This run uses the ASAP7 PDK with modified .lib files. The gates' delay, capacitance and power values were changed, so the results differ from those of the original ASAP7. The other PDK files (.lef, .gds, wire RC) are unchanged.

--- src/rtl/tree_pkg.sv ---
// Shared tree definitions: address width, walker state encoding and node-word field helpers.
package tree_pkg;
  localparam int NODE_ADDR_SIZE = 8;

  localparam logic [2:0] ST_IDLE  = 3'd0;
  localparam logic [2:0] ST_FETCH = 3'd1;
  localparam logic [2:0] ST_SCAN  = 3'd2;
  localparam logic [2:0] ST_CMP   = 3'd3;
  localparam logic [2:0] ST_RESP  = 3'd4;

  function automatic int node_size(input int id_size, input int slots, input int addr_size);
    return id_size + slots * addr_size;
  endfunction

  // LSB of child slot k; the identifier occupies the bottom of the word.
  function automatic int child_lsb(input int k, input int id_size, input int addr_size);
    return id_size + k * addr_size;
  endfunction
endpackage

--- src/rtl/user_tree_pkg.sv ---
// User-tunable tree geometry: identifier width and child slots per node.
package user_tree_pkg;
  localparam int IDENTIFIER_SIZE     = 8;
  localparam int MAX_NODES_PER_LEVEL = 4;
endpackage

--- src/rtl/tree_walker_stats.sv ---
// Saturating hit/miss counters, stepped once per response handshake.
module tree_walker_stats (
  input  logic        clk,
  input  logic        rst_n,
  input  logic        resp_fire,
  input  logic        resp_hit,
  output logic [15:0] hit_count,
  output logic [15:0] miss_count
);
  always_ff @(posedge clk or negedge rst_n) begin
    if (!rst_n) begin
      hit_count  <= '0;
      miss_count <= '0;
    end else if (resp_fire) begin
      if (resp_hit && hit_count != 16'hFFFF)
        hit_count <= hit_count + 16'd1;
      if (!resp_hit && miss_count != 16'hFFFF)
        miss_count <= miss_count + 16'd1;
    end
  end
endmodule

--- src/rtl/tree_walker.sv ---
// Walks a child-slot tree one identifier token at a time, reporting hit/miss per token.
// Define TREE_WALKER_STATS_EN to add the hit_count/miss_count outputs.
//   state | meaning
//   IDLE  | waiting for a token
//   FETCH | read current node
//   SCAN  | test child slot k, read the child if present
//   CMP   | compare child id against the token
//   RESP  | hold the result until match_ready
module tree_walker
  import tree_pkg::*;
#(
  parameter int IDENTIFIER_SIZE     = user_tree_pkg::IDENTIFIER_SIZE,
  parameter int MAX_NODES_PER_LEVEL = user_tree_pkg::MAX_NODES_PER_LEVEL,
  parameter int NODE_ADDR_SIZE      = tree_pkg::NODE_ADDR_SIZE,
  localparam int NODE_SIZE = tree_pkg::node_size(IDENTIFIER_SIZE, MAX_NODES_PER_LEVEL, NODE_ADDR_SIZE)
) (
  input  logic                       clk,
  input  logic                       rst_n,
  input  logic                       tok_valid,
  output logic                       tok_ready,
  input  logic [IDENTIFIER_SIZE-1:0] tok_id,
  input  logic                       tok_last,
  output logic                       node_rd_en,
  output logic [NODE_ADDR_SIZE-1:0]  node_rd_addr,
  input  logic [NODE_SIZE-1:0]       node_rd_data,
  output logic                       match_valid,
  input  logic                       match_ready,
  output logic                       match_hit,
`ifdef TREE_WALKER_STATS_EN
  output logic [15:0]                hit_count,
  output logic [15:0]                miss_count,
`endif
  output logic [NODE_ADDR_SIZE-1:0]  match_addr
);
  localparam int K_W = (MAX_NODES_PER_LEVEL > 1) ? $clog2(MAX_NODES_PER_LEVEL) : 1;

  logic [2:0]                 state;
  logic [K_W-1:0]             k;
  logic [NODE_ADDR_SIZE-1:0]  cur_addr;
  logic [IDENTIFIER_SIZE-1:0] id_q;
  logic                       last_q;
  logic [NODE_SIZE-1:0]       node_q;
  logic                       scan_first;
  logic [NODE_SIZE-1:0]       child_word;
  logic [NODE_ADDR_SIZE-1:0]  child_k;
  logic                       id_match;
  logic                       resp_fire;

  // The first SCAN cycle sees the fetched node straight off the bus while it is captured.
  assign child_word = scan_first ? node_rd_data : node_q;
  assign child_k    = child_word[child_lsb(int'(k), IDENTIFIER_SIZE, NODE_ADDR_SIZE) +: NODE_ADDR_SIZE];
  assign id_match   = (node_rd_data[IDENTIFIER_SIZE-1:0] == id_q) && (id_q != '0);

  assign tok_ready    = (state == ST_IDLE);
  assign node_rd_en   = (state == ST_FETCH) || ((state == ST_SCAN) && (child_k != '0));
  assign node_rd_addr = (state == ST_FETCH) ? cur_addr : child_k;
  assign resp_fire    = (state == ST_RESP) && match_valid && match_ready;

  always_ff @(posedge clk or negedge rst_n) begin
    if (!rst_n) begin
      state       <= ST_IDLE;
      k           <= '0;
      cur_addr    <= '0;
      id_q        <= '0;
      last_q      <= 1'b0;
      node_q      <= '0;
      scan_first  <= 1'b0;
      match_valid <= 1'b0;
      match_hit   <= 1'b0;
      match_addr  <= '0;
    end else begin
      scan_first <= 1'b0;
      case (state)
        ST_IDLE: begin
          if (tok_valid) begin
            id_q   <= tok_id;
            last_q <= tok_last;
            state  <= ST_FETCH;
          end
        end
        ST_FETCH: begin
          k          <= '0;
          scan_first <= 1'b1;
          state      <= ST_SCAN;
        end
        ST_SCAN: begin
          if (scan_first)
            node_q <= node_rd_data;
          if (child_k == '0) begin
            match_hit  <= 1'b0;
            match_addr <= cur_addr;
            state      <= ST_RESP;
          end else begin
            state <= ST_CMP;
          end
        end
        ST_CMP: begin
          if (id_match) begin
            match_hit   <= 1'b1;
            match_addr  <= child_k;
            match_valid <= 1'b1;
            state       <= ST_RESP;
          end else if (k == K_W'(MAX_NODES_PER_LEVEL - 1)) begin
            match_hit  <= 1'b0;
            match_addr <= cur_addr;
            state      <= ST_RESP;
          end else begin
            k     <= k + 1'b1;
            state <= ST_SCAN;
          end
        end
        ST_RESP: begin
          // A miss publishes one cycle after entering RESP; a hit is already valid on entry.
          if (!match_valid) begin
            match_valid <= 1'b1;
          end else if (match_ready) begin
            match_valid <= 1'b0;
            if (last_q)
              cur_addr <= '0;
            else if (match_hit)
              cur_addr <= match_addr;
            state <= ST_IDLE;
          end
        end
        default: state <= ST_IDLE;
      endcase
    end
  end

`ifdef TREE_WALKER_STATS_EN
  tree_walker_stats u_stats (
    .clk        (clk),
    .rst_n      (rst_n),
    .resp_fire  (resp_fire),
    .resp_hit   (match_hit),
    .hit_count  (hit_count),
    .miss_count (miss_count)
  );
`endif
endmodule

--- config.mk ---
export PLATFORM = asap7
export DESIGN_NAME = tree_walker
export DESIGN_NICKNAME = d
export VERILOG_FILES = /design/src/rtl/tree_pkg.sv /design/src/rtl/user_tree_pkg.sv /design/src/rtl/tree_walker_stats.sv /design/src/rtl/tree_walker.sv
export SDC_FILE = /design/constraint.sdc
export NUM_CORES = 1
export LEC_CHECK = 0
export ABC_AREA = 1
export ABC_CLOCK_PERIOD_IN_PS = 400
export BUFFER_PORTS_ARGS = -buffer_cell BUFx2_ASAP7_75t_R
export CORE_MARGIN = 1.2
export CORE_UTILIZATION = 50
export CORNER = TC
export CTS_CLUSTER_SIZE = 30
export DETAILED_ROUTE_END_ITERATION = 7
export HOLD_SLACK_MARGIN = 12.0
export PLACE_DENSITY = 0.81
export RECOVER_POWER = 25
export SYNTH_ARGS = -nofsm -noshare
export SYNTH_HDL_FRONTEND = slang
export SYNTH_SLANG_ARGS = --single-unit
export TC_NLDM_LIB_FILES = /design/modified/asap7sc7p5t_AO_RVT_TT_nldm_211120.lib /design/modified/asap7sc7p5t_INVBUF_RVT_TT_nldm_220122.lib /design/modified/asap7sc7p5t_OA_RVT_TT_nldm_211120.lib /design/modified/asap7sc7p5t_SIMPLE_RVT_TT_nldm_211120.lib /design/modified/asap7sc7p5t_SEQ_RVT_TT_nldm_220123.lib
--- constraint.sdc ---
# times in ps, capacitances in fF
create_clock -name clk -period 400 [get_ports clk]
set_input_delay 20 -clock clk [delete_from_list [all_inputs] [get_ports clk]]
set_output_delay 20 -clock clk [all_outputs]
set_load 0.5 [all_outputs]
--- asap7_excerpts/config.mk ---
# From asap7/config.mk (excerpt)
# The design's config.mk overrides what is set with ?=.
export DONT_USE_CELLS          = *x1p*_ASAP7* *xp*_ASAP7*
export DONT_USE_CELLS          += SDF* ICG*
export IO_PLACER_H             ?= M4
export IO_PLACER_V             ?= M5
export MIN_ROUTING_LAYER       ?= M2
export MIN_CLK_ROUTING_LAYER   ?= M4
export MAX_ROUTING_LAYER       ?= M7
--- asap7_excerpts/tech.lef ---
# From asap7/lef/asap7_tech_1x_201209.lef (excerpt)
LAYER M1
  TYPE ROUTING ;
  DIRECTION VERTICAL ;
  PITCH 0.036 ;
  WIDTH 0.018 ;
END M1
LAYER M2
  TYPE ROUTING ;
  DIRECTION HORIZONTAL ;
  WIDTH 0.018 ;
  PITCH 0.045 0.036 ;
END M2
LAYER M3
  TYPE ROUTING ;
  DIRECTION VERTICAL ;
  PITCH 0.036 ;
  WIDTH 0.018 ;
END M3
LAYER M4
  TYPE ROUTING ;
  DIRECTION HORIZONTAL ;
  PITCH 0.048 ;
  WIDTH 0.024 ;
END M4
LAYER M5
  TYPE ROUTING ;
  DIRECTION VERTICAL ;
  PITCH 0.048 ;
  WIDTH 0.024 ;
END M5
LAYER M6
  TYPE ROUTING ;
  DIRECTION HORIZONTAL ;
  PITCH 0.064 ;
  WIDTH 0.032 ;
END M6
LAYER M7
  TYPE ROUTING ;
  DIRECTION VERTICAL ;
  PITCH 0.064 ;
  WIDTH 0.032 ;
  TYPE ROUTING ;
  DIRECTION VERTICAL ;
END M7
# From asap7/lef/asap7sc7p5t_28_R_1x_220121a.lef (excerpt)
SITE asap7sc7p5t
  CLASS CORE ;
  SIZE 0.054 BY 0.270 ;
END asap7sc7p5t
--- asap7_excerpts/setRC.tcl ---
# From asap7/setRC.tcl (excerpt)
# kohm/um and fF/um, for estimates until the routed wires are extracted.
set_layer_rc -layer M2 -resistance 4.62311E-02 -capacitance 1.84542E-01
set_layer_rc -layer M3 -resistance 3.63251E-02 -capacitance 1.53955E-01
set_layer_rc -layer M4 -resistance 2.03083E-02 -capacitance 1.89434E-01
set_layer_rc -layer M5 -resistance 1.93005E-02 -capacitance 1.71593E-01
set_layer_rc -layer M6 -resistance 1.18619E-02 -capacitance 1.76146E-01
set_layer_rc -layer M7 -resistance 1.25311E-02 -capacitance 1.47030E-01
set_wire_rc -signal -resistance 3.23151E-02 -capacitance 1.73323E-01
set_wire_rc -clock -resistance 5.13971E-02 -capacitance 1.44549E-01
--- asap7_excerpts/modified/cells.lib ---
/* Modified .lib (not the original ASAP7 values) */
/* An excerpt, not the whole library; the values are the modified ones that the flow read. Cells:
   for some kinds of gate, the type with the most instances after synthesis (run 1). It also covers
   part of the worst setup path after synthesis (run 1). Delay tables are given for some arcs of
   that path, cut to the rows and columns near its slews and loads. The other tables are samples,
   cut to their first index points. All files have the units and conditions of the first. Everything
   else is left out. */
/* /design/modified/asap7sc7p5t_AO_RVT_TT_nldm_211120.lib (modified) */
library (asap7sc7p5t_AO_RVT_TT_nldm_211120) {
  delay_model : table_lookup;
  capacitive_load_unit (1,ff);
  leakage_power_unit : "1pW";
  time_unit : "1ps";
  voltage_unit : "1V";
  nom_voltage : 0.7;
  lu_table_template (delay_template_7x7_x1) {
    variable_1 : input_net_transition;
    variable_2 : total_output_net_capacitance;
  }
  power_lut_template (power_template_7x7_x1) {
    variable_1 : input_transition_time;
    variable_2 : total_output_net_capacitance;
  }
  cell (AO21x1_ASAP7_75t_R) {
    area : 0.08748;
    leakage_power () {
      value : 80.0798;
    }
    pin (Y) {
      direction : output;
      function : "(A1 * A2) + (B)";
      internal_power () {
        related_pin : "B";
        when : "(!A1 * !A2)";
        rise_power (power_template_7x7_x1) {
          index_1 ("5, 10, 20");
          index_2 ("0.72, 1.44, 2.88");
          values ( \
            "0.122297, 0.127202, 0.131218", \
            "0.117264, 0.121892, 0.126055", \
            "0.112332, 0.116232, 0.121486" \
          );
        }
      }
    }
    pin (A1) {
      direction : input;
      capacitance : 0.550465;
    }
    pin (A2) {
      direction : input;
      capacitance : 0.56432;
    }
    pin (B) {
      direction : input;
      capacitance : 0.56503;
    }
  }
  cell (AOI21x1_ASAP7_75t_R) {
    area : 0.11664;
    pin (Y) {
      direction : output;
      function : "(!A1 * !B) + (!A2 * !B)";
      timing () {
        related_pin : "A1";
        timing_sense : negative_unate;
        timing_type : combinational;
        cell_rise (delay_template_7x7_x1) {
          index_1 ("5, 10");
          index_2 ("0.36, 0.72, 1.44");
          values ( \
            "5.09887, 6.05243, 7.88466", \
            "5.87717, 6.82167, 8.66487" \
          );
        }
      }
    }
    pin (A1) {
      direction : input;
      capacitance : 1.10139;
    }
    pin (A2) {
      direction : input;
      capacitance : 0.953656;
    }
    pin (B) {
      direction : input;
      capacitance : 1.12303;
    }
  }
}
/* /design/modified/asap7sc7p5t_INVBUF_RVT_TT_nldm_220122.lib (modified) */
library (asap7sc7p5t_INVBUF_RVT_TT_nldm_211120) {
  lu_table_template (delay_template_7x7_x1) {
    variable_1 : input_net_transition;
    variable_2 : total_output_net_capacitance;
  }
  cell (BUFx12f_ASAP7_75t_R) {
    area : 0.26244;
    pin (Y) {
      direction : output;
      function : "A";
      timing () {
        related_pin : "A";
        timing_sense : positive_unate;
        timing_type : combinational;
        cell_fall (delay_template_7x7_x1) {
          index_1 ("5, 10");
          index_2 ("5.76, 11.52");
          values ( \
            "11.0521, 12.6572", \
            "12.3226, 13.932" \
          );
        }
      }
    }
    pin (A) {
      direction : input;
      capacitance : 2.08516;
    }
  }
  cell (BUFx2_ASAP7_75t_R) {
    area : 0.0729;
    leakage_power () {
      value : 130.969;
    }
    pin (Y) {
      direction : output;
      function : "A";
    }
    pin (A) {
      direction : input;
      capacitance : 0.475508;
    }
  }
  cell (INVx1_ASAP7_75t_R) {
    area : 0.04374;
    leakage_power () {
      value : 24.0446;
    }
    pin (Y) {
      direction : output;
      function : "!A";
    }
    pin (A) {
      direction : input;
      capacitance : 0.526939;
    }
  }
  cell (INVx3_ASAP7_75t_R) {
    area : 0.0729;
    pin (Y) {
      direction : output;
      function : "!A";
      timing () {
        related_pin : "A";
        timing_sense : negative_unate;
        timing_type : combinational;
        cell_fall (delay_template_7x7_x1) {
          index_1 ("10, 20");
          index_2 ("1.44, 2.88, 5.76");
          values ( \
            "4.50143, 5.84194, 8.03852", \
            "5.87025, 7.69146, 10.4792" \
          );
        }
      }
    }
    pin (A) {
      direction : input;
      capacitance : 1.50183;
    }
  }
}
/* /design/modified/asap7sc7p5t_OA_RVT_TT_nldm_211120.lib (modified) */
library (asap7sc7p5t_OA_RVT_TT_nldm_211120) {
  lu_table_template (delay_template_7x7_x1) {
    variable_1 : input_net_transition;
    variable_2 : total_output_net_capacitance;
  }
  cell (OA21x2_ASAP7_75t_R) {
    area : 0.10206;
    leakage_power () {
      value : 129.81;
    }
    pin (Y) {
      direction : output;
      function : "(A1 * B) + (A2 * B)";
      timing () {
        related_pin : "A1";
        timing_sense : positive_unate;
        timing_type : combinational;
        cell_rise (delay_template_7x7_x1) {
          index_1 ("5, 10, 20");
          index_2 ("1.44, 2.88, 5.76");
          values ( \
            "16.6176, 19.523, 24.5659", \
            "17.8158, 20.7193, 25.7559", \
            "20.4237, 23.2831, 28.3286" \
          );
        }
      }
    }
    pin (A1) {
      direction : input;
      capacitance : 0.593512;
    }
    pin (A2) {
      direction : input;
      capacitance : 0.625833;
    }
    pin (B) {
      direction : input;
      capacitance : 0.61274;
    }
  }
}
/* /design/modified/asap7sc7p5t_SIMPLE_RVT_TT_nldm_211120.lib (modified) */
library (asap7sc7p5t_SIMPLE_RVT_TT_nldm_211120) {
  lu_table_template (delay_template_7x7_x1) {
    variable_1 : input_net_transition;
    variable_2 : total_output_net_capacitance;
  }
  power_lut_template (power_template_7x7_x1) {
    variable_1 : input_transition_time;
    variable_2 : total_output_net_capacitance;
  }
  cell (AND2x2_ASAP7_75t_R) {
    area : 0.08748;
    leakage_power () {
      value : 83.8802;
    }
    pin (Y) {
      direction : output;
      function : "(A * B)";
    }
    pin (A) {
      direction : input;
      capacitance : 0.410827;
    }
    pin (B) {
      direction : input;
      capacitance : 0.447374;
    }
  }
  cell (AND2x4_ASAP7_75t_R) {
    area : 0.1458;
    pin (Y) {
      direction : output;
      function : "(A * B)";
      timing () {
        related_pin : "B";
        timing_sense : positive_unate;
        timing_type : combinational;
        cell_fall (delay_template_7x7_x1) {
          index_1 ("5, 10");
          index_2 ("2.88, 5.76, 11.52");
          values ( \
            "12.0887, 14.0898, 17.5689", \
            "13.169, 15.1922, 18.6655" \
          );
        }
      }
    }
    pin (A) {
      direction : input;
      capacitance : 0.869397;
    }
    pin (B) {
      direction : input;
      capacitance : 0.838454;
    }
  }
  cell (NAND2x1_ASAP7_75t_R) {
    area : 0.08748;
    leakage_power () {
      value : 56.566;
    }
    pin (Y) {
      direction : output;
      function : "(!A) + (!B)";
      timing () {
        related_pin : "A";
        timing_sense : negative_unate;
        timing_type : combinational;
        cell_rise (delay_template_7x7_x1) {
          index_1 ("5, 10, 20");
          index_2 ("0.72, 1.44, 2.88");
          values ( \
            "11.6224, 14.9423, 21.4175", \
            "13.5436, 16.9725, 23.4261", \
            "17.6408, 21.005, 27.5387" \
          );
        }
      }
    }
    pin (A) {
      direction : input;
      capacitance : 0.901067;
    }
    pin (B) {
      direction : input;
      capacitance : 0.901201;
    }
  }
  cell (NOR2x1_ASAP7_75t_R) {
    area : 0.08748;
    leakage_power () {
      value : 79.6009;
    }
    pin (Y) {
      direction : output;
      function : "(!A * !B)";
      internal_power () {
        related_pin : "B";
        rise_power (power_template_7x7_x1) {
          index_1 ("5, 10");
          index_2 ("0.72, 1.44");
          values ( \
            "0.285101, 0.290689", \
            "0.276062, 0.28466" \
          );
        }
      }
    }
    pin (A) {
      direction : input;
      capacitance : 1.04141;
    }
    pin (B) {
      direction : input;
      capacitance : 1.05787;
    }
  }
  cell (NOR2x2_ASAP7_75t_R) {
    area : 0.1458;
    pin (Y) {
      direction : output;
      function : "(!A * !B)";
      timing () {
        related_pin : "A";
        timing_sense : negative_unate;
        timing_type : combinational;
        cell_rise (delay_template_7x7_x1) {
          index_1 ("40, 80");
          index_2 ("5.76, 11.52");
          values ( \
            "27.4676, 39.3613", \
            "34.5966, 48.7819" \
          );
        }
      }
    }
    pin (A) {
      direction : input;
      capacitance : 2.00802;
    }
    pin (B) {
      direction : input;
      capacitance : 2.13286;
    }
  }
  cell (TIEHIx1_ASAP7_75t_R) {
    area : 0.04374;
    leakage_power () {
      value : 0.640088;
    }
    pin (H) {
      direction : output;
      function : "1";
    }
  }
  cell (XOR2x2_ASAP7_75t_R) {
    area : 0.16038;
    leakage_power () {
      value : 131.612;
    }
    pin (Y) {
      direction : output;
      function : "(A * !B) + (!A * B)";
      timing () {
        related_pin : "A";
        timing_sense : positive_unate;
        timing_type : combinational;
        when : "!B";
        cell_rise (delay_template_7x7_x1) {
          index_1 ("5, 10");
          index_2 ("1.44, 2.88, 5.76");
          values ( \
            "18.1419, 21.2187, 26.4918", \
            "19.0919, 22.1666, 27.4396" \
          );
        }
      }
    }
    pin (A) {
      direction : input;
      capacitance : 1.01292;
    }
    pin (B) {
      direction : input;
      capacitance : 1.06923;
    }
  }
}
/* /design/modified/asap7sc7p5t_SEQ_RVT_TT_nldm_220123.lib (modified) */
library (asap7sc7p5t_SEQ_RVT_TT_nldm_220123) {
  lu_table_template (delay_template_7x7) {
    variable_1 : input_net_transition;
    variable_2 : total_output_net_capacitance;
  }
  power_lut_template (passive_power_template_7x1) {
    variable_1 : input_transition_time;
  }
  cell (DFFASRHQNx1_ASAP7_75t_R) {
    area : 0.37908;
    leakage_power () {
      value : 291.441;
    }
    pin (QN) {
      direction : output;
      function : "IQN";
      timing () {
        related_pin : "CLK";
        timing_sense : non_unate;
        timing_type : rising_edge;
        cell_fall (delay_template_7x7) {
          index_1 ("5, 10, 20");
          index_2 ("2.88, 5.76, 11.52");
          values ( \
            "75.282, 90.3227, 114.531", \
            "77.2188, 92.2594, 116.473", \
            "80.9829, 96.0262, 120.242" \
          );
        }
      }
    }
    pin (CLK) {
      direction : input;
      capacitance : 0.472157;
      internal_power () {
        when : "(!D * !RESETN * !SETN * !QN)";
        rise_power (passive_power_template_7x1) {
          index_1 ("5, 10");
          values ( \
            "0.38717, 0.382957" \
          );
        }
      }
    }
    pin (D) {
      direction : input;
      capacitance : 0.572913;
    }
    pin (RESETN) {
      direction : input;
      capacitance : 0.754586;
    }
    pin (SETN) {
      direction : input;
      capacitance : 1.10104;
    }
    ff (IQN,IQNN) {
      clear : "!SETN";
      clocked_on : "CLK";
      next_state : "!D";
      preset : "!RESETN";
    }
  }
}
Results with the modified .lib:
; ---- After elaboration in Yosys (flattened, before gate mapping)
; Cells that the tools add are included.
[totals]
reg_bits = 73
ramBits = 0
rom_bits = 0
latchBits = 0
elab_cells = 71
n_memories = 0
out_inout_bits = 20
[classes]
n_mul = 0
eq_ne = 14
mux = 27
div_mod_pow = 0
order_cmp = 0
n_reduce_logical = 17
bitwise = 0
n_addsub = 2
shift = 1
[op_table]
columns = op, n
row1 = 8-bit 2-to-1 mux, 6
row2 = 40-bit 2-to-1 mux, 1
row3 = 40-bit by 7-bit variable part select with 8-bit output, 1
row4 = 3-bit 2-to-1 mux, 6
row5 = 8-bit case mux with 2 select lines, 1
row6 = 8-bit nonzero test, 2
row7 = 3-bit case mux with 5 select lines, 1
row8 = 2-bit != test (second input constant), 6
row9 = 3-bit AND reduction, 3
row10 = 8-bit equality test, 1
row11 = 8-bit logical NOT, 1
row12 = 2-bit nonzero test, 4
row13 = 1-bit 2-to-1 mux, 7
row14 = 4-bit by 5-bit adder with 6-bit output (first input constant), 1
row15 = 3-bit by 2-bit equality test with 1-bit output (second input constant), 2
row16 = 2-bit 2-to-1 mux, 2
row17 = 1-bit case mux with 2 select lines, 2
row18 = 2-bit case mux with 2 select lines, 1
row19 = 2-bit AND reduction, 2
row20 = 4-bit AND reduction, 1
row21 = 3-bit by 1-bit equality test with 1-bit output (second input constant), 1
row22 = 3-bit equality test (second input constant), 1
row23 = 3-bit logical NOT, 1
row24 = 3-bit != test (second input constant), 1
row25 = 5 further kinds, 6

; ---- Logic depth before layout (Yosys ltp)
; Gate-level depths: netlist (run 1).
[logic_depth]
word_depth = 5
ltp_mapped = 12

; ---- Worst setup path after synthesis (run 1)
; No wires, ideal clock.
[synth_path]
path_kind = flip-flop to flip-flop
start = reg k[0]
end = reg match_hit
synth_period_minus_slack_ps = 247.6
n_path_buf = 1
t_required_ps = 378.6
setup_time_ps = 21.4
arrival_ps = 226.2
path_stages_with_launch = 11
path_slack_ps = 152.4
cell_sequence = DFFASRHQNx1 NOR2x2 AOI22x1 AND2x4 AND2x4 AND2x4 AOI21x1 INVx3 AND2x4 BUFx12f AOI21x1
[synth_via]
elab_chain_len = 5
[synth_rtl]
columns = item, line
row1 = "start, declared", tree_walker.sv:38  ; logic [K_W-1:0] k;
row2 = "start signal, assigned", tree_walker.sv:108  ; k <= k + 1'b1;
row3 = 4-bit by 5-bit adder with 6-bit output, tree_pkg.sv:17  ; return id_size + k * addr_size;
row4 = 40-bit by 7-bit variable part select with 8-bit output, tree_walker.sv:51  ; assign child_k = child_word[child_lsb(int'(k), IDENTIFIER_SIZE, NODE_ADDR_SIZE) +: NODE_ADDR_SIZE];
row5 = 8-bit logical NOT, tree_walker.sv:89  ; if (child_k == '0) begin
row6 = 2-bit by 1-bit != test with 1-bit output (no line), -
row7 = 3-bit AND reduction (no line) *, -
row8 = "end signal, assigned", tree_walker.sv:90  ; match_hit <= 1'b0;
row9 = "end signal, assigned", tree_walker.sv:99  ; match_hit <= 1'b1;
row10 = "end signal, assigned", tree_walker.sv:104  ; match_hit <= 1'b0;
row11 = "end, declared", tree_walker.sv:28  ; output logic match_hit,
; Mark *: on every way between the ends. The rest lies on a longest branch, timed or not.
; A chain may end at the register's enable or synchronous reset.

; ---- Worst setup path after layout (run 1)
[layout_path]
start = reg scan_first
end = out node_rd_en
[layout_via]
elab_chain_len = 5
[layout_rtl]
columns = item, line
row1 = "start, declared", tree_walker.sv:43  ; logic scan_first;
row2 = "start signal, assigned", tree_walker.sv:67  ; scan_first <= 1'b0;
row3 = "start signal, assigned", tree_walker.sv:72  ; scan_first <= 1'b0;
row4 = "start signal, assigned", tree_walker.sv:83  ; scan_first <= 1'b1;
row5 = 40-bit 2-to-1 mux, -
row6 = 40-bit by 7-bit variable part select with 8-bit output, tree_walker.sv:51
row7 = 8-bit nonzero test, tree_walker.sv:55  ; assign node_rd_en = (state == ST_FETCH) || ((state == ST_SCAN) && (child_k != '0));
row8 = 1-bit logical AND, tree_walker.sv:55
row9 = 1-bit logical OR, tree_walker.sv:55
row10 = "end, declared", tree_walker.sv:23  ; output logic node_rd_en,
; No other way between the ends.

; ---- The excerpt's cells in the synthesized netlist (run 1)
[synth_cells_by_type]
columns = lib_cell, n, total_area_um2
row1 = AO21x1, 68, 5.949
row2 = DFFASRHQNx1, 65, 24.640
row3 = INVx1, 63, 2.756
row4 = AOI21x1, 54, 6.299
row5 = NOR2x1, 52, 4.549
row6 = AND2x2, 41, 3.587
row7 = BUFx2, 16, 1.166
row8 = AND2x4, 13, 1.895
row9 = XOR2x2, 8, 1.283
row10 = OA21x2, 4, 0.408
row11 = NOR2x2, 2, 0.292
row12 = NAND2x1, 2, 0.175
row13 = INVx3, 2, 0.146
row14 = BUFx12f, 1, 0.262
row15 = TIEHIx1, 1, 0.044
row16 = other types (7), 57, 6.444
row17 = all cells, 449, 59.895

; ---- Worst setup path after synthesis (run 1), arc by arc
; No wires, ideal clock.
[synth_launch]
path_kind = flip-flop to flip-flop
launch_clock_arrival_ps = 0.0
[synth_arcs]
columns = lib_cell, arc, edge_in_out, input_transition_ps, load_fF, cell_delay_ps, t_out_ps
row1 = DFFASRHQNx1, CLK -> QN, rise -> fall, 0.0, 6.03, 89.5, 89.5
row2 = NOR2x2, A -> Y, fall -> rise, 65.1, 8.77, 38.9, 128.4
row3 = AOI22x1, B2 -> Y, rise -> fall, 50.0, 0.85, 12.5, 140.9
row4 = AND2x4, A -> Y, fall -> fall, 14.6, 2.37, 14.6, 155.6
row5 = AND2x4, A -> Y, fall -> fall, 5.9, 0.85, 11.5, 167.1
row6 = AND2x4, A -> Y, fall -> fall, 4.3, 0.95, 11.2, 178.3
row7 = AOI21x1, A2 -> Y, fall -> rise, 4.4, 2.09, 9.6, 187.8
row8 = INVx3, A -> Y, rise -> fall, 15.5, 3.76, 7.6, 195.5
row9 = AND2x4, B -> Y, fall -> fall, 8.5, 2.08, 12.3, 207.8
row10 = BUFx12f, A -> Y, fall -> fall, 5.6, 9.91, 12.4, 220.1
row11 = AOI21x1, A1 -> Y, fall -> rise, 7.6, 0.57, 6.1, 226.2
[synth_path_end]
arrival_ps = 226.2
t_required_ps = 378.6
path_slack_ps = 152.4

Results with the modified .lib:
==> flow_summary.json, run 1 <==
{
  "postCtsSetupRepairBufs": 0,
  "worst_slack_ps": 71.6,
  "critical_path_arrival_ps": 308,
  "crit_path_frequent_cell": "AND2x4",
  "grt_usage_pct": 8.67,
  "cp-end-kind": "primary output",
  "outcome": "complete, no violations",
  "rsz0062_at_grt": "no",
  "cts_resized": 0,
  "worstPathCellList": "BUFx3, INVx3, AOI21x1, AOI22x1, AND2x4, AND2x4, AND2x4, AOI21x1, INVx3, NAND2x1, BUFx2",
  "final.period_utilization_pct": 82.1,
  "cp_slowest_cell": "DFFASRHQNx1",
  "crit_required_ps": 380,
  "die-area_um2": 178,
  "place_congestion": 0.561,
  "die_w_um": 13.3,
  "rows": 39,
  "hold_viol": 0,
  "yosysWarnings": 1,
  "start_kind": "flop",
  "tightest_slew_ps": 219,
  "insertion_delay_ps": 41,
  "grt_pass1_wl_mm": 2.04,
  "numClockSinks": 65,
  "ys_ff_latch": 65,
  "ys_seq_area_share_pct": 41.1,
  "finalPower_mw": 1.53,
  "power-per-cell-area_nw_per_um2": 20100,
  "area.growth.synth_to_final_pct": 27.1,
  "n_antenna_cell": 0,
  "period_minus_slack_ps": 328,
  "grt_pass1_vias": 4452,
  "dp_slack_ps": 118,
  "synthesis.area_um2": 59.9,
  "drive_above_1_share_pct": 38.1,
  "clkSlewWorstSetupHoldPaths_ps": 15,
  "cts_tree": "built",
  "syn_inst": 449,
  "cts-root-buf": "BUFx4",
  "drc": 0,
  "max_freq_ghz": 3.05,
  "clock-skew-final_ps": 2.64,
  "p_leak_nw": 41.4,
  "tns_ps": 0,
  "hp-class": "input pin to async pin",
  "avgSynthCellArea_um2": 0.133,
  "dp_hpwl_um": 873,
  "maxSlewViolCount": 0,
  "holdBufCountCts": 95,
  "gr-total-overflow": 0,
  "maxCapViolCount": 0,
  "chipHeight_um": 13.3,
  "cp_slowest_stage_delay_ps": 61,
  "slew_headroom_pct": 31.5,
  "grt_max_degree": 66,
  "nNetsFinal": 719,
  "port_buffers": 72,
  "vias_per_cell": 6.23,
  "numCtsBuffers": 9,
  "io_pins": 73,
  "htree_levels": 3,
  "clk_path_buf_depth": 2,
  "totalWireLength_mm": 1.25,
  "initial_core_util_pct": 52.4,
  "crit_type": "flop to primary output",
  "core_region_area_um2": 114,
  "crit_fanout": 33,
  "drtIter0Drc": 129,
  "antenna_left": 0,
  "wire_per_inst_um": 1.67,
  "ir_worst_vdd_mv": 9.03,
  "first_pass_iters": 4,
  "vias": 4660,
  "yosysUniqueCellTypes": 22,
  "setup_viol": 0
}
-- state kept, by name, indices dropped and copies added, names as in the netlist --
name         flops
scan_first       1
match_valid      1
k                2
cur_addr         8
state            3
match_addr       8
id_q             8
node_q          32
match_hit        1
last_q           1
-- layout by cell type, fill, tap and decap left out, drive strengths merged --
master / instances
AOI21: 54
AND2: 54
AO21: 68
DFFASRHQN: 65
NOR2: 54
OAI21: 1
TIEHI: 65
AND3: 25
BUF: 182
AND4: 4
INV: 68
XOR2: 8
AOI22: 16
OA21: 4
NAND2: 2
-- kinds of logic (layout without fill, tap and decap cells) --
group	Yosys count	count (layout)	share of synthesized area [%]
compound gates	143	143	25.2
buf+inv	93	250	9.57
flops	65	65	41.1
xor+xnor	8	8	2.14
simple gates	139	139	21.9
other cells	1	65	0.0730
-- synthesized netlist by cell type, drive strengths merged --
cell | instances | area [um2]
AOI21 | 54 | 6.30
DFFASRHQN | 65 | 24.6
AND4 | 4 | 0.408
OAI21 | 1 | 0.117
BUF | 27 | 2.74
AND3 | 25 | 2.19
AND2 | 54 | 5.48
AOI22 | 16 | 2.33
OA21 | 4 | 0.408
NOR2 | 54 | 4.84
XOR2 | 8 | 1.28
TIEHI | 1 | 0.0437
NAND2 | 2 | 0.175
AO21 | 68 | 5.95
INV | 66 | 2.99
-- routing by layer --
layer | routed length [um] | part of all wire (%) | GRT usage (%)
M2 | 445 | 36 | 18.9
M3 | 635 | 51 | 17.7
M4 | 111 | 8.9 | 2.44
M5 | 53 | 4.3 | 3.31
M6 | 0 | 0 | 0
M7 | 0 | 0 | 0
-- per-stage QoR --
step | util, % | cell area, um2 | std cells | hold WS [ps]
after floorplan | - | 62.7 | 513 | -3.70
after global placement | 59.2 | 67.7 | 638 | 30.8
after detailed placement | 59.2 | 67.7 | 638 | 30.9
after CTS | 66.6 | 76.2 | 748 | 14.5
after global routing | 66.6 | 76.2 | 748 | 14.6
final | 66.6 | 76.2 | 748 | 9.02
-- power by group --
part	internal (mW)	total, mW	switching [mW]
sequential	0.436	0.500	0.0641
combinational	0.491	0.889	0.398
clock	0.0750	0.143	0.0683
-- layout make-up --
class,count,area [um2]
clock buffer,13,1.34
clock inverter,2,0.175
fill,596,38.1
inverter,66,2.99
multi-input combinational,290,29.5
sequential,65,24.6
tap,78,2.27
tie,65,2.84
timing repair buffer,169,12.4
-- worst max-delay path: cells and delay by family, from the launching register on --
kind | cells | cell delay [ps]
buffers and inverters | 4 | 98
DFF | 1 | 61
and+or+nand+nor | 4 | 50
AOI/OAI and AO/OA | 3 | 38
-- path summary, 6_finish.rpt --
path                               startpoint       endpoint  slack, ps  cells past startpoint
worst max-delay path               scan_first     node_rd_en         72                     11
worst min-delay path                    rst_n     node_q[20]          9                      2
worst max register to register     scan_first      match_hit        112                     11
worst min register to register  match_addr[3]  match_addr[3]         61                      3
max in group asynchronous               rst_n    cur_addr[4]        334                      2
min in group clk                    tok_valid       state[1]         16                      5
Power figures use the tool's default switching activity.
==> run 2, diff against run 1 <==
--- a/config.mk
+++ b/config.mk
@@ -6,7 +6,7 @@
 export NUM_CORES = 1
 export LEC_CHECK = 0
 export ABC_AREA = 1
-export ABC_CLOCK_PERIOD_IN_PS = 400
+export ABC_CLOCK_PERIOD_IN_PS = 281
 export BUFFER_PORTS_ARGS = -buffer_cell BUFx2_ASAP7_75t_R
 export CORE_MARGIN = 1.2
 export CORE_UTILIZATION = 50
@@ -14,7 +14,7 @@
 export CTS_CLUSTER_SIZE = 30
 export DETAILED_ROUTE_END_ITERATION = 7
 export HOLD_SLACK_MARGIN = 12.0
-export PLACE_DENSITY = 0.81
+export PLACE_DENSITY = 0.84
 export RECOVER_POWER = 25
 export SYNTH_ARGS = -nofsm -noshare
 export SYNTH_HDL_FRONTEND = slang
==> constraint.sdc (replaced) <==
# times in ps, capacitances in fF
create_clock -name clk -period 281 [get_ports clk]
set_input_delay 14.05 -clock clk [delete_from_list [all_inputs] [get_ports clk]]
set_output_delay 14.05 -clock clk [all_outputs]
set_load 0.5 [all_outputs]
Results with the modified .lib:
==> run 2 against run 1 <==
Net effect:
- register-to-register slack lost 81 ps
- clock-buffer cell count is the same
- via count grew 2.7%
- worst setup slack lost 60 ps
- final cell count grew 3.6%
- clock power grew 41%
- critical path depth is the same
- first-iteration DRC count shrank 36%
- critical path type unchanged
- largest cell class unchanged
==> flow_summary.json, run 2 (synthesis gave the netlist of run 1 again) <==
{
  "layout.cells.non_filler": 775,
  "totalWireLength_mm": 1.32,
  "dp_slack_ps": 23.7,
  "crit_fanout": 9,
  "crit_required_ps": 267,
  "rows": 39,
  "place_congestion": 0.563,
  "core_region_area_um2": 114,
  "grt_pass1_vias": 4664,
  "tns_ps": 0,
  "chipHeight_um": 13.3,
  "max_freq_ghz": 3.71,
  "cp_slowest_stage_delay_ps": 60,
  "hold_viol": 0,
  "n_antenna_cell": 0,
  "power-per-cell-area_nw_per_um2": 28700,
  "nNetsFinal": 745,
  "placed_cell_area_um2": 68.3,
  "most-common-layout-cells": "181 x BUFx2, 68 x AO21x1, 65 x DFFASRHQNx1, 65 x TIEHIx1, 63 x INVx1",
  "p_leak_nw": 44.8,
  "crit_start": "k[0]",
  "vias_per_cell": 6.17,
  "final.period_utilization_pct": 96.0,
  "drtIter0Drc": 83,
  "start_kind": "flop",
  "rsz0062_at_grt": "no",
  "cts-root-buf": "BUFx4",
  "initial_core_util_pct": 52.4,
  "slew_headroom_pct": 31.8,
  "worst_slack_ps": 11.4,
  "placed_cells": 644,
  "setup_viol": 0,
  "dp_hpwl_um": 893,
  "clock-skew-final_ps": 2.84,
  "clkSlewWorstSetupHoldPaths_ps": 15,
  "area.growth.synth_to_final_pct": 31.2,
  "grt_usage_pct": 9.11,
  "multi_input_area_um2": 29.5,
  "r2r-start": "k[0]",
  "final_util_pct": 68.7,
  "numCtsBuffers": 9,
  "clk_path_buf_depth": 2,
  "first_pass_iters": 4,
  "insertion_delay_ps": 41,
  "vias": 4785,
  "cp-end-kind": "primary output",
  "fill_cells": 579,
  "port_buffers": 72,
  "largest_reg_flops": 32,
  "maxCapViolCount": 0,
  "finalPower_mw": 2.25,
  "wire_per_inst_um": 1.70,
  "hp-class": "input pin to async pin",
  "largest_register": "node_q",
  "hold_slack_ps": 9.84,
  "fin_area_um2": 78.6,
  "worstPathCellList": "BUFx3, INVx4, NOR2x2, AOI22x1, AND2x2, AND2x4, AND2x4, AOI21x1, INVx4, NAND2x2, BUFx2",
  "die_w_um": 13.3,
  "grt_pass1_wl_mm": 2.15,
  "tightest_slew_ps": 218,
  "layout.cells.most_common": "BUFx2",
  "grt_max_degree": 66,
  "drc": 0,
  "io_pins": 73,
  "maxSlewViolCount": 0,
  "die-area_um2": 178,
  "numClockSinks": 65,
  "htree_levels": 3,
  "critical_path_arrival_ps": 256,
  "period_minus_slack_ps": 270,
  "antenna_left": 0,
  "cts_tree": "built",
  "crit_type": "flop to primary output",
  "gr-total-overflow": 0,
  "cp_slowest_cell": "DFFASRHQNx1",
  "ir_worst_vdd_mv": 12.9,
  "drive_above_1_share_pct": 40.6,
  "outcome": "complete, no violations",
  "seq_area_um2": 24.6
}
-- run 2: where the power goes --
part           total (mW)  internal, mW  switching [mW]  leakage (nW)
Clock               0.202         0.104          0.0981          1.53
Combinational        1.35         0.754           0.599          32.4
Sequential          0.697         0.620          0.0775          10.8
-- run 2: timing repair --
| action | 4_1_cts | 5_1_grt |
|---|---|---|
| hold buffers | 106 | 1 |
| cloned | 0 | 0 |
| endpoints found under the setup margin | 1 | 1 |
| setup buffers | 1 | 7 |
| hold endpoints to repair | 110 | 3 |
| gates resized for setup | 3 | 3 |
-- run 2: worst max-delay path: cells and delay by family, from the launching register on --
family / cells / cell delay (ps)
AOI/OAI and AO/OA: 2 / 22
buffers and inverters: 4 / 48
DFF: 1 / 60
and+or+nand+nor: 5 / 80
-- run 2: metal layers --
metal	up-vias	part of all wire, %	wire [um]	global-route usage, %
M1	1869	-	-	-
M2	2547	34	444	19.5
M3	315	53	694	19.4
M4	54	9.7	128	2.44
M5	0	3.9	52	2.87
M6	0	0	0	0
M7	-	0	0	0
-- run 2: layout make-up --
cell class / count / share of cell area [%]
Inverter: 66 / 3.84
Multi-Input combinational cell: 290 / 37.6
Sequential cell: 65 / 31.4
Tie cell: 65 / 3.62
Tap cell: 78 / 2.89
Timing Repair Buffer: 195 / 18.8
Clock inverter: 3 / 0.278
Clock buffer: 13 / 1.65
-- run 2: path summary, 6_finish.rpt --
check	end	slack, ps	cells after the start
worst min register to register	match_addr[4]	62	3
worst max-delay path	node_rd_en	11	11
worst min-delay path	node_q[12]	10	3
min in group clk	node_q[27]	14	6
worst max register to register	match_addr[6]	31	12
max in group asynchronous	node_q[9]	211	3
==> run 3, diff against run 2 <==
--- a/config.mk
+++ b/config.mk
@@ -15,8 +15,9 @@
 export DETAILED_ROUTE_END_ITERATION = 7
 export HOLD_SLACK_MARGIN = 12.0
 export PLACE_DENSITY = 0.84
-export RECOVER_POWER = 25
+export SETUP_SLACK_MARGIN = 50.0
 export SYNTH_ARGS = -nofsm -noshare
 export SYNTH_HDL_FRONTEND = slang
 export SYNTH_SLANG_ARGS = --single-unit
 export TC_NLDM_LIB_FILES = /design/modified/asap7sc7p5t_AO_RVT_TT_nldm_211120.lib /design/modified/asap7sc7p5t_INVBUF_RVT_TT_nldm_220122.lib /design/modified/asap7sc7p5t_OA_RVT_TT_nldm_211120.lib /design/modified/asap7sc7p5t_SIMPLE_RVT_TT_nldm_211120.lib /design/modified/asap7sc7p5t_SEQ_RVT_TT_nldm_220123.lib
+export TNS_END_PERCENT = 1
Results with the modified .lib:
==> run 3 against run 2 <==
Net effect:
- sequential cell count did not move
- wire length rose by 8.0%
- total power up 5.3%
- final cell count increased by 0.39%
- utilization increased by 1.1 points
- non-clock buffer count grew 4
- clock skew hardly changed
- via count is 3.9% higher
- die area unchanged
- combinational power rose by 9.6%
- global-route usage grew 0.85 points
- clock-buffer cell count shrank 1
- largest cell class unchanged
- largest power group unchanged
==> flow_summary.json, run 3 (synthesis gave the netlist of run 1 again) <==
{
  "critical_path_buf_inv_count": 5,
  "largest_register": "node_q",
  "slew_headroom_pct": 28.9,
  "cts-root-buf": "BUFx4",
  "pwr-share-comb_pct": 62.2,
  "gr-total-overflow": 0,
  "die-area_um2": 178,
  "totalWireLength_mm": 1.43,
  "first_pass_iters": 4,
  "grt_pass1_wl_mm": 2.32,
  "drtIter0Drc": 142,
  "hp-class": "input pin to async pin",
  "crit_required_ps": 267,
  "max_freq_ghz": 3.72,
  "rr_endpoint": "match_hit",
  "grt_usage_pct": 9.95,
  "htree_levels": 3,
  "wire_per_inst_um": 1.83,
  "grt_max_degree": 65,
  "tns_ps": 0,
  "crit_path_frequent_cell": "AND2x4",
  "largest_reg_flops": 32,
  "chipHeight_um": 13.3,
  "rsz0062_at_grt": "yes",
  "port_buffers": 72,
  "placed_cell_area_um2": 68.2,
  "maxSlewViolCount": 0,
  "ir_worst_vdd_mv": 12.2,
  "clkPwrFrac_pct": 8.3,
  "maxCapViolCount": 0,
  "insertion_delay_ps": 40,
  "period_minus_slack_ps": 269,
  "cts_tree": "built",
  "nNetsFinal": 749,
  "setup_viol": 0,
  "p_leak_nw": 46.3,
  "layout.cells.most_common": "BUFx2",
  "critical_path_arrival_ps": 255,
  "dp_hpwl_um": 905,
  "vias": 4974,
  "worstPathCellList": "BUFx3, BUFx12f, CKINVDCx16, AOI21x1, AOI22x1, AND2x4, AND2x4, AND2x4, AOI21x1, INVx4, NAND2x2, BUFx3",
  "hold_slack_ps": 2.42,
  "finalPower_mw": 2.37,
  "multi_input_area_um2": 29.9,
  "outcome": "complete, no violations",
  "tightest_slew_ps": 228,
  "n_antenna_cell": 0,
  "drc": 0,
  "place_congestion": 0.601,
  "internal_power_mw": 1.56,
  "cp-end-kind": "primary output",
  "cp_top_family": "flip-flops",
  "cp_slowest_cell": "DFFASRHQNx1",
  "seqPwrFrac_pct": 29.5,
  "vias_per_cell": 6.39,
  "area.growth.synth_to_final_pct": 33.4,
  "drive_above_1_share_pct": 40.9,
  "fin_area_um2": 79.9,
  "clkSlewWorstSetupHoldPaths_ps": 15,
  "cp_slowest_stage_delay_ps": 66,
  "io_pins": 73,
  "numCtsBuffers": 9,
  "p_sw_uw": 809,
  "clock-skew-final_ps": 2.84,
  "final.period_utilization_pct": 95.6,
  "power-per-cell-area_nw_per_um2": 29700,
  "r2r_slack_ps": 16,
  "antenna_left": 0,
  "most-common-layout-cells": "172 x BUFx2, 68 x AO21x1, 65 x DFFASRHQNx1, 65 x TIEHIx1, 63 x INVx1",
  "core_region_area_um2": 114,
  "crit_type": "flop to primary output",
  "reg2reg_depth": 13,
  "start_kind": "flop",
  "fill_cells": 509,
  "initial_core_util_pct": 52.4,
  "clk_path_buf_depth": 2,
  "numClockSinks": 65,
  "die_w_um": 13.3,
  "seq_area_um2": 24.6,
  "hold_viol": 0,
  "rows": 39,
  "crit_fanout": 32,
  "r2r-start": "scan_first",
  "grt_pass1_vias": 4950,
  "netSwitchingFraction_pct": 34.1
}
[run 3: cell count changes in the layout (fill, tap and decap cells not counted)]
| cell | change |
|---|---|
| BUFx3 | +10 |
| BUFx2 | -9 |
| AND2x2 | -6 |
| AND2x4 | +6 |
| BUFx12f | +1 |
| BUFx4f | +1 |
| CKINVDCx16 | +1 |
| INVx3 | -1 |
[run 3: layout make-up]
type | instances | area share (%)
sequential | 65 | 30.8
tie | 65 | 3.56
tap | 78 | 2.85
inverter | 66 | 4.22
clock inverter | 3 | 0.292
timing repair buffer | 199 | 19.3
multi-input combinational | 290 | 37.4
clock buffer | 12 | 1.53
[run 3: worst register-to-register path: stages, from the launching register on]
cell and delay, ps:
DFFASRHQNx1 66, BUFx3 18, BUFx12f 14, CKINVDCx16 8, AOI21x1 21, AOI22x1 8, AND2x4 15, AND2x4 12
AND2x4 11, AOI21x1 12, INVx4 7, BUFx3 21, AND2x4 22, AOI21x1 10
[run 3: worst max-delay path by stage]
stage | startpoint | cells past startpoint | slack (ps) | to
floorplan | k[0] | 10 | 36 | match_hit
global placement | scan_first | 11 | 18 | match_hit
detailed placement | scan_first | 11 | 13 | match_hit
CTS | scan_first | 12 | 19 | node_rd_en
global route | scan_first | 12 | 7 | node_rd_en
finish | scan_first | 12 | 12 | node_rd_en
[run 3: timing repair]
item,in CTS,in global routing
setup endpoints to repair,21,21
gates cloned,3,0
hold buffers,100,0
gates resized for setup,27,1
pin swaps,7,2
hold endpoints to repair,110,0
setup buffers,18,0
[run 3: metal layers]
metal  wire [um]  GRT usage [%]
M2           462           20.4
M3           750           21.8
M4           145           2.40
M5            67           3.70
M6             0              0
M7             0              0
[run 3: power groups by stage]
| stage | Combinational [mW] | Sequential, mW | Clock, mW |
|---|---|---|---|
| after floorplan | 1.13 | 0.699 | 0 |
| after global placement | 1.24 | 0.701 | 0 |
| after detailed placement | 1.25 | 0.705 | 0 |
| after CTS | 1.46 | 0.697 | 0.198 |
| after global routing | 1.53 | 0.706 | 0.207 |
| final | 1.48 | 0.700 | 0.197 |
[run 3: per-stage QoR]
| stage | setup WS, ps | util, % | cells |
|---|---|---|---|
| after CTS | 18.7 | 69.7 | 778 |
| final | 12.3 | 69.9 | 778 |
| after global placement | 17.9 | 59.7 | 642 |
| after floorplan | 35.8 | - | 513 |
| after global routing | 7.39 | 69.9 | 778 |
| after detailed placement | 13.4 | 59.7 | 642 |
